File: config.mk
export PLATFORM = asap7
export DESIGN_NAME = el2_exu_alu_noc_seq
export DESIGN_NICKNAME = d
export VERILOG_FILES = /design/src/rtl/el2_exu_alu_noc_seq_pkg.sv /design/src/rtl/el2_exu_alu_noc_seq.sv
export SDC_FILE = /design/constraint.sdc
export NUM_CORES = 1
export LEC_CHECK = 0
export ABC_AREA = 1
export BUFFER_PORTS_ARGS = -buffer_cell BUFx2_ASAP7_75t_R
export CORE_MARGIN = 1
export CORE_UTILIZATION = 59
export CORNER = TC
export CTS_CLUSTER_SIZE = 30
export DETAILED_ROUTE_END_ITERATION = 8
export PLACE_DENSITY = 0.79
export SYNTH_ARGS = -nofsm -noshare
export SYNTH_HDL_FRONTEND = slang
export SYNTH_SLANG_ARGS = --single-unit
File: constraint.sdc
# times in ps, capacitances in fF
create_clock -name clk -period 380 [get_ports clk]
set_clock_uncertainty 20 [all_clocks]
set_input_delay 57 -clock clk [delete_from_list [all_inputs] [get_ports clk]]
set_output_delay 57 -clock clk [all_outputs]
set_load 5 [all_outputs]
File: src/rtl/el2_exu_alu_noc_seq_pkg.sv
// Shared types and defaults for the ALU NoC operand sequencer.
// Holds the FSM state encoding and the default latency and timeout values.
package noc_types;

    localparam int ALU_LAT_DEF = 1;
    localparam int TIMEOUT_DEF = 255;
    localparam int CNT_W_DEF   = 16;
    localparam int SEQ_CNT_W   = 8;

    typedef enum logic [2:0] {
        ST_IDLE  = 3'd0,
        ST_HAVE0 = 3'd1,
        ST_HAVE1 = 3'd2,
        ST_ISSUE = 3'd3,
        ST_EXEC  = 3'd4,
        ST_SEND  = 3'd5
    } noc_state_t;

    // Operand slot 0 is free while nothing, or only operand 1, is held.
    function automatic logic ready0_of(input noc_state_t s);
        return (s == ST_IDLE) || (s == ST_HAVE1);
    endfunction

    function automatic logic ready1_of(input noc_state_t s);
        return (s == ST_IDLE) || (s == ST_HAVE0);
    endfunction

    function automatic logic busy_of(input noc_state_t s);
        return (s == ST_ISSUE) || (s == ST_EXEC);
    endfunction

endpackage

File: src/rtl/el2_exu_alu_noc_seq.sv
// Pairs two operand packets from the NoC, issues them to the ALU, waits out
// the ALU latency and hands the result to the sender; every output is registered.
module el2_exu_alu_noc_seq
    import noc_types::*;
#(
    parameter int ALU_LAT = ALU_LAT_DEF,
    parameter int TIMEOUT = TIMEOUT_DEF,
    parameter int CNT_W   = CNT_W_DEF
) (
    input  logic             clk,
    input  logic             rst,
    input  logic             flush,
    input  logic             rx_valid0,
    input  logic             rx_valid1,
    input  logic             tx_ack,
    output logic             rx_ready0,
    output logic             rx_ready1,
    output logic             alu_valid,
    output logic             alu_busy,
    output logic             tx_enable,
    output logic [CNT_W-1:0] done_cnt,
    output logic             err_timeout,
    output logic             err_overrun
);

    localparam logic [SEQ_CNT_W:0]   TIMEOUT_LIM = (SEQ_CNT_W+1)'(TIMEOUT);
    localparam logic [SEQ_CNT_W-1:0] LAT_LOAD    = SEQ_CNT_W'(ALU_LAT);

    noc_state_t           state_q;
    noc_state_t           state_d;
    logic [SEQ_CNT_W-1:0] cnt_q;
    logic [SEQ_CNT_W-1:0] cnt_d;
    logic [CNT_W-1:0]     done_d;
    logic                 err_timeout_d;
    logic                 err_overrun_d;
    logic [SEQ_CNT_W:0]   wait_next;

    assign wait_next = {1'b0, cnt_q} + {{SEQ_CNT_W{1'b0}}, 1'b1};

    // One shared counter: it counts up while waiting for a partner packet and
    // down while the ALU result is in flight; a partner arriving on the
    // timeout cycle still wins.
    always_comb begin
        state_d       = state_q;
        cnt_d         = cnt_q;
        done_d        = done_cnt;
        err_timeout_d = err_timeout;
        err_overrun_d = err_overrun;

        if (flush) begin
            state_d = ST_IDLE;
            cnt_d   = '0;
        end else begin
            if ((rx_valid0 && !rx_ready0) || (rx_valid1 && !rx_ready1)) begin
                err_overrun_d = 1'b1;
            end

            case (state_q)
                ST_IDLE: begin
                    cnt_d = '0;
                    if (rx_valid0 && rx_valid1) begin
                        state_d = ST_ISSUE;
                    end else if (rx_valid0) begin
                        state_d = ST_HAVE0;
                    end else if (rx_valid1) begin
                        state_d = ST_HAVE1;
                    end
                end

                ST_HAVE0: begin
                    if (rx_valid1) begin
                        state_d = ST_ISSUE;
                        cnt_d   = '0;
                    end else if (wait_next >= TIMEOUT_LIM) begin
                        state_d       = ST_IDLE;
                        cnt_d         = '0;
                        err_timeout_d = 1'b1;
                    end else begin
                        cnt_d = wait_next[SEQ_CNT_W-1:0];
                    end
                end

                ST_HAVE1: begin
                    if (rx_valid0) begin
                        state_d = ST_ISSUE;
                        cnt_d   = '0;
                    end else if (wait_next >= TIMEOUT_LIM) begin
                        state_d       = ST_IDLE;
                        cnt_d         = '0;
                        err_timeout_d = 1'b1;
                    end else begin
                        cnt_d = wait_next[SEQ_CNT_W-1:0];
                    end
                end

                ST_ISSUE: begin
                    state_d = ST_EXEC;
                    cnt_d   = LAT_LOAD;
                end

                ST_EXEC: begin
                    if (cnt_q <= SEQ_CNT_W'(1)) begin
                        state_d = ST_SEND;
                        cnt_d   = '0;
                    end else begin
                        cnt_d = cnt_q - SEQ_CNT_W'(1);
                    end
                end

                ST_SEND: begin
                    if (tx_ack) begin
                        state_d = ST_IDLE;
                        done_d  = done_cnt + CNT_W'(1);
                    end
                end

                default: begin
                    state_d = ST_IDLE;
                    cnt_d   = '0;
                end
            endcase
        end
    end

    // Outputs are decoded from the next state so they line up with the state
    // register instead of trailing it by a cycle.
    always_ff @(posedge clk or posedge rst) begin
        if (rst) begin
            state_q     <= ST_IDLE;
            cnt_q       <= '0;
            done_cnt    <= '0;
            err_timeout <= 1'b0;
            err_overrun <= 1'b0;
            rx_ready0   <= 1'b1;
            rx_ready1   <= 1'b1;
            alu_valid   <= 1'b0;
            alu_busy    <= 1'b0;
            tx_enable   <= 1'b0;
        end else begin
            state_q     <= state_d;
            cnt_q       <= cnt_d;
            done_cnt    <= done_d;
            err_timeout <= err_timeout_d;
            err_overrun <= err_overrun_d;
            rx_ready0   <= ready0_of(state_d);
            rx_ready1   <= ready1_of(state_d);
            alu_valid   <= (state_d == ST_ISSUE);
            alu_busy    <= busy_of(state_d);
            tx_enable   <= (state_d == ST_SEND);
        end
    end

endmodule

==> impl_metrics.env, run 1 <==
export IMPL_synthArstFlopShare_pct=100
export IMPL_crit_arrival_ps=337
export IMPL_cts_buffer_depth=2
export IMPL_synth_comb_area_leader="simple AND/OR/NAND/NOR gates"
export IMPL_dpl_cell_area_um2=38.5
export IMPL_avgSynthCellArea_um2=0.140
export IMPL_power_density_nw_per_um2=8080
export IMPL_ys_seq_elements=34
export IMPL_drv_cap=0
export IMPL_setup_tns_ps=0
export IMPL_routed_wl_um=508
export IMPL_synth_top_area_share_pct=37.9
export IMPL_synthMostInstantiatedCell="INVx1"
export IMPL_cts_num_sinks=34
export IMPL_slew_violations=0
export IMPL_ys_types=36
export IMPL_fp_dieArea_um2=92.0
export IMPL_die_x_um=9.59
export IMPL_r2r_start="cnt_q[0]"
export IMPL_relSlewSlack_pct=59.7
export IMPL_critical_path_top_delay_family="simple AND/OR/NAND/NOR gates"
export IMPL_start_util_pct=61.7
export IMPL_antenna_cells=0
export IMPL_dp_cells=355
export IMPL_setup_violations=0
export IMPL_layout_min_cycle_time_ps=322
export IMPL_end_kind="register"
export IMPL_drtIter0Drc=31
export IMPL_worstMarginPinSlew_ps=129
export IMPL_synth_ff_type="DFFASRHQNx1"
export IMPL_critPathSlowestCell="DFFASRHQNx1"
export IMPL_status="complete, no violations"
export IMPL_die_height_um=9.59
export IMPL_yosys_area_share_simple_pct=28.4
export IMPL_cts_max_level=2
export IMPL_setup_slack_ps=57.7
export IMPL_drtPass1Iterations=3
export IMPL_utilization_pct=71.3
export IMPL_postCtsSetupRepairBufs=0
export IMPL_dp_hpwl_um=419
export IMPL_yosys_area_top_type="DFFASRHQNx1"
export IMPL_postCtsHoldBufs=0
export IMPL_synth_xor_xnor_area_share_pct=8.53
export IMPL_io_pins=29
export IMPL_port_buffers=28
export IMPL_synth_area_um2=34.0
export IMPL_vias=2099
export IMPL_drc=0
export IMPL_cts_tree="built"
export IMPL_worstSetupPathType="register to register"
export IMPL_post_route_period_util_pct=84.8
export IMPL_synth_fa_ha_area_share_pct=0
export IMPL_postCtsResizedCells=0
export IMPL_rsz0062_at_grt="no"
export IMPL_synth_commonest_cells="INVx1 (43), DFFASRHQNx1 (34), NOR2x1 (18)"
export IMPL_grt_pass1_wl_um=853
export IMPL_hold_class="input port to asynchronous set/reset pin"
export IMPL_rr_endpoint="rx_ready0"
export IMPL_viasPerCell=5.78
export IMPL_synthCells=243
export IMPL_crit_path_max_incr_delay_ps=86
export IMPL_final_cell_count_no_fill=363
export IMPL_grt_max_degree=21
export IMPL_leakage_nw=30.4
export IMPL_avgRoutedWirePerCell_um=1.40
export IMPL_clkLatencyLatePin_ps=51
export IMPL_critical_path_required_ps=395
export IMPL_cp_max_fo=6
export IMPL_drive_gt1_share_pct=30.4
export IMPL_gp_congestion=0.538
export IMPL_grtUsageTotal_pct=7.42
export IMPL_path_cells="NOR2x2, AND2x4, XOR2x2, OAI21x1, OAI21x1, NAND2x1, AND2x4"
export IMPL_final_area_um2=39.3
export IMPL_nNetsFinal=314
export IMPL_clk_pin_slew_worst_paths_ps=32
export IMPL_area_delta_synth_final_pct=15.5
export IMPL_synth_compound_area_share_pct=15.4
export IMPL_std_cell_rows=27
export IMPL_ff2ff_path_depth=7
export IMPL_cp_start_kind="register"
export IMPL_cts_root_buffer="BUFx2"
export IMPL_numCtsBuffers=5
export IMPL_grt_pass1_vias=2067
export IMPL_synth_seq_area_share_pct=37.9
export IMPL_pre_cts_slack_ps=57.3
export IMPL_core_area_um2=55.1
export IMPL_synth_area_leaders="DFFASRHQNx1 (38%), XOR2x2 (8.0%), INVx1 (5.5%)"
export IMPL_crit_buf_inv=0
export IMPL_r2r_slack_ps=58
export IMPL_grt_ovfl_total=0
export IMPL_max_freq_mhz=3100
export IMPL_ir_drop_uv=2050
export IMPL_hold_violations=0
export IMPL_ant_nets=0
export IMPL_yosys_warnings=1
-- flip-flops by register name (all words and copies together) (netlist names) --
register	count
rx_ready1	1
err_overrun	1
err_timeout	1
done_cnt	16
state_q	3
alu_valid	1
rx_ready0	1
tx_enable	1
alu_busy	1
cnt_q	8
-- cells by family (layout without fill, tap and decap cells) --
family | Yosys count | after routing
buf+inv | 57 | 90
flops | 34 | 34
xor+xnor | 18 | 18
other cells | 1 | 34
simple gates | 87 | 87
compound gates | 46 | 46
-- worst max-delay path by stage --
stage / startpoint / end / slack (ps) / depth (start not counted)
after global routing: cnt_q[0] / rx_ready0 / 47 / 7
final: cnt_q[0] / rx_ready0 / 58 / 7
after floorplan: cnt_q[0] / rx_ready0 / 81 / 7
after detailed placement: flush / done_cnt[13] / 57 / 8
after CTS: cnt_q[0] / rx_ready0 / 56 / 7
after global placement: flush / done_cnt[13] / 58 / 8
-- cell type report --
cell class                      count  area [um2]
Inverter                           52        2.51
Timing Repair Buffer               30        2.22
Fill cell                         284        15.8
Sequential cell                    34        12.9
Tap cell                           54        1.57
Tie cell                           34        1.49
Clock buffer                        8       0.816
Multi-Input combinational cell    151        17.8
-- power breakdown --
group | switching [mW] | internal [mW]
logic | 0.0889 | 0.0517
registers | 0.0139 | 0.0937
clock network | 0.0337 | 0.0357
total | 0.136 | 0.181
-- per-layer routing --
| metal | track usage [%] | up-vias | wire length (um) |
|---|---|---|---|
| M1 | - | 852 | - |
| M2 | 15.9 | 1146 | 202 |
| M3 | 15.0 | 77 | 252 |
| M4 | 2.83 | 22 | 37 |
| M5 | 2.57 | 2 | 16 |
| M6 | 0 | 0 | 0 |
| M7 | 0 | - | 0 |
-- per-stage QoR --
stage,total power [mW],hold slack (ps)
after global placement,0.250,40.2
after detailed placement,0.251,42.6
final,0.318,9.99
after global routing,0.329,9.84
after floorplan,0.229,38.0
after CTS,0.319,9.00
-- cell usage in the layout, fill, tap and decap left out, drive strengths merged, types with 3 or more instances in the layout --
| cell | netlist | layout |
|---|---|---|
| OA211 | 3 | 3 |
| OAI21 | 16 | 16 |
| NAND2 | 22 | 22 |
| OR3 | 3 | 3 |
| AND3 | 14 | 14 |
| INV | 52 | 52 |
| XOR2 | 18 | 18 |
| NOR2 | 24 | 24 |
| OA21 | 3 | 3 |
| AND2 | 8 | 8 |
| DFFASRHQN | 34 | 34 |
| NAND3 | 6 | 6 |
| AOI21 | 9 | 9 |
| NOR3 | 6 | 6 |
| BUF | 5 | 38 |
| TIEHI | 1 | 34 |
| AO21 | 9 | 9 |
(Power assumes the default switching activity.)
==> inputs of run 2 (changes only) <==
- ABC_AREA: 1 -> 0
- CORE_UTILIZATION: 59 -> 52
- PLACE_DENSITY: 0.79 -> 0.74
- clock period: 380 -> 280 ps (I/O delays scaled with it)
==> impl_metrics.env, run 2 <==
export IMPL_status="finished, violations left"
export IMPL_violations="negative setup slack"
export IMPL_end_kind="register"
export IMPL_std_cell_rows=27
export IMPL_synth_top_area_share_pct=44.1
export IMPL_largest_register="done_cnt"
export IMPL_drc=0
export IMPL_nNetsFinal=302
export IMPL_die_x_um=9.50
export IMPL_gp_congestion=0.519
export IMPL_synth_area_um2=29.2
export IMPL_clkLatencyLatePin_ps=53
export IMPL_largest_reg_flops=16
export IMPL_dp_cells=338
export IMPL_dp_hpwl_um=405
export IMPL_fp_dieArea_um2=90.2
export IMPL_drive_gt1_share_pct=38.0
export IMPL_cts_num_sinks=34
export IMPL_synth_commonest_cells="INVx1 (37), DFFASRHQNx1 (34), XNOR2x2 (18)"
export IMPL_synthArstFlopShare_pct=100
export IMPL_grt_pass1_vias=2040
export IMPL_grt_ovfl_total=0
export IMPL_synth_ff_type="DFFASRHQNx1"
export IMPL_vias=2170
export IMPL_setup_worst_path_start="state_q[1]"
export IMPL_routed_wl_um=530
export IMPL_start_util_pct=53.8
export IMPL_max_freq_mhz=3430
export IMPL_post_route_period_util_pct=104
export IMPL_yosys_warnings=1
export IMPL_synthMostInstantiatedCell="INVx1"
export IMPL_hold_violations=0
export IMPL_synth_seq_area_share_pct=44.1
export IMPL_drv_cap=0
export IMPL_synthCells=203
export IMPL_postCtsResizedCells=0
export IMPL_ant_nets=0
export IMPL_numCtsBuffers=5
export IMPL_whs_ps=3.09
export IMPL_cts_buffer_depth=2
export IMPL_yosys_area_top_type="DFFASRHQNx1"
export IMPL_ys_seq_elements=34
export IMPL_ir_drop_uv=2020
export IMPL_grt_max_degree=32
export IMPL_worstMarginPinSlew_ps=94.6
export IMPL_power_density_nw_per_um2=8540
export IMPL_avgSynthCellArea_um2=0.144
export IMPL_antenna_cells=0
export IMPL_layout_commonest_cell="INVx1"
export IMPL_core_area_um2=54.3
export IMPL_slew_violations=0
export IMPL_critical_path_required_ps=295
export IMPL_clk_pin_slew_worst_paths_ps=34
export IMPL_drtPass1Iterations=2
export IMPL_final_cell_count_no_fill=351
export IMPL_setup_violations=7
export IMPL_avgRoutedWirePerCell_um=1.51
export IMPL_relSlewSlack_pct=70.4
export IMPL_area_delta_synth_final_pct=27.5
export IMPL_utilization_pct=68.6
export IMPL_synth_area_leaders="DFFASRHQNx1 (44%), XNOR2x2 (9.9%), INVx1 (5.5%)"
export IMPL_port_buffers=28
export IMPL_setup_slack_ps=-11.7
export IMPL_grt_pass1_wl_um=884
export IMPL_num_fill_cells=299
export IMPL_ys_types=31
export IMPL_io_pins=29
export IMPL_worstSetupPathType="register to register"
export IMPL_grtUsageTotal_pct=7.73
export IMPL_cp_start_kind="register"
export IMPL_rsz0062_at_grt="yes"
export IMPL_cts_root_buffer="BUFx2"
export IMPL_layout_min_cycle_time_ps=292
export IMPL_cts_max_level=2
export IMPL_leakage_nw=28.7
export IMPL_cts_tree="built"
export IMPL_die_height_um=9.50
export IMPL_crit_arrival_ps=307
export IMPL_viasPerCell=6.18
export IMPL_r2r_start="state_q[1]"
export IMPL_drtIter0Drc=27
export IMPL_reg_largest_list="done_cnt x16, cnt_q x8, state_q x3"
export IMPL_most_common_layout_cells="INVx1 (37), BUFx2 (36), DFFASRHQNx1 (34), TIEHIx1 (34), BUFx3 (29)"
export IMPL_hold_class="input port to asynchronous set/reset pin"
export IMPL_cp_max_fo=5
[run 2: per-stage QoR]
stage	worst slack [ps]	total power, mW	TNS, ps	cell area, um2
final	-11.7	0.318	-45.2	37.3
after global routing	-19.7	0.328	-119	37.3
after CTS	-12.9	0.320	-48.2	37.3
after detailed placement	-15.1	0.224	-41.7	36.1
after global placement	-10.6	0.224	-24.3	36.1
after floorplan	-48.0	0.199	-181	30.7
[run 2: report_power, final]
| group | total [mW] | switching (mW) | leakage [nW] | internal (mW) |
|---|---|---|---|---|
| Sequential | 0.120 | 0.00625 | 5.64 | 0.114 |
| Combinational | 0.101 | 0.0569 | 22.1 | 0.0444 |
| Clock | 0.0968 | 0.0502 | 0.989 | 0.0467 |
[run 2: what timing repair did]
item,in CTS,in global routing
pin swaps,3,2
hold buffers,3,0
setup endpoints to repair,8,15
setup buffers,2,0
endpoints found under the hold margin,4,0
[run 2: layout make-up]
cell class	instances	area (um2)	area share [%]
repair buffers	60	4.80	12.9
well taps	54	1.57	4.22
clock inverters	1	0.0875	0.235
clock buffers	7	0.744	1.99
tie cells	34	1.49	3.99
multi-input cells	123	14.0	37.5
flip-flops and latches	34	12.9	34.6
inverters	38	1.71	4.58
[run 2: critical path: stages, from the launching register on]
cell,delay (ps)
DFFASRHQNx1,75
INVx4,10
OR5x1,42
OR5x1,57
OR5x1,56
XNOR2x1,14
[run 2: worst paths after layout]
| check | to | slack, ps | depth (start not counted) |
|---|---|---|---|
| max in group asynchronous | done_cnt[7] | 150 | 5 |
| max | done_cnt[15] | -12 | 5 |
| min reg2reg | err_timeout | 35 | 1 |
| min | tx_enable | 3 | 4 |
| min in group clk | err_overrun | 10 | 3 |
| max reg2reg | done_cnt[15] | -12 | 5 |
[run 2: cell families (layout without fill, tap and decap cells)]
group	after synthesis	in the layout	synth area share [%]
AOI/OAI and AO/OA	38	38	16.0
xor gates and xnor gates	20	20	11.1
buffers and inverters	45	106	7.93
DFF	34	34	44.1
other	1	34	0.150
and+or+nand+nor	65	65	20.8
[run 2: layer usage]
layer	global-route usage, %	wire length, um	vias up
M6	0	0	0
M2	17.0	192	1175
M1	-	-	834
M3	15.5	264	143
M7	0	0	-
M5	2.30	13	0
M4	2.94	59	18
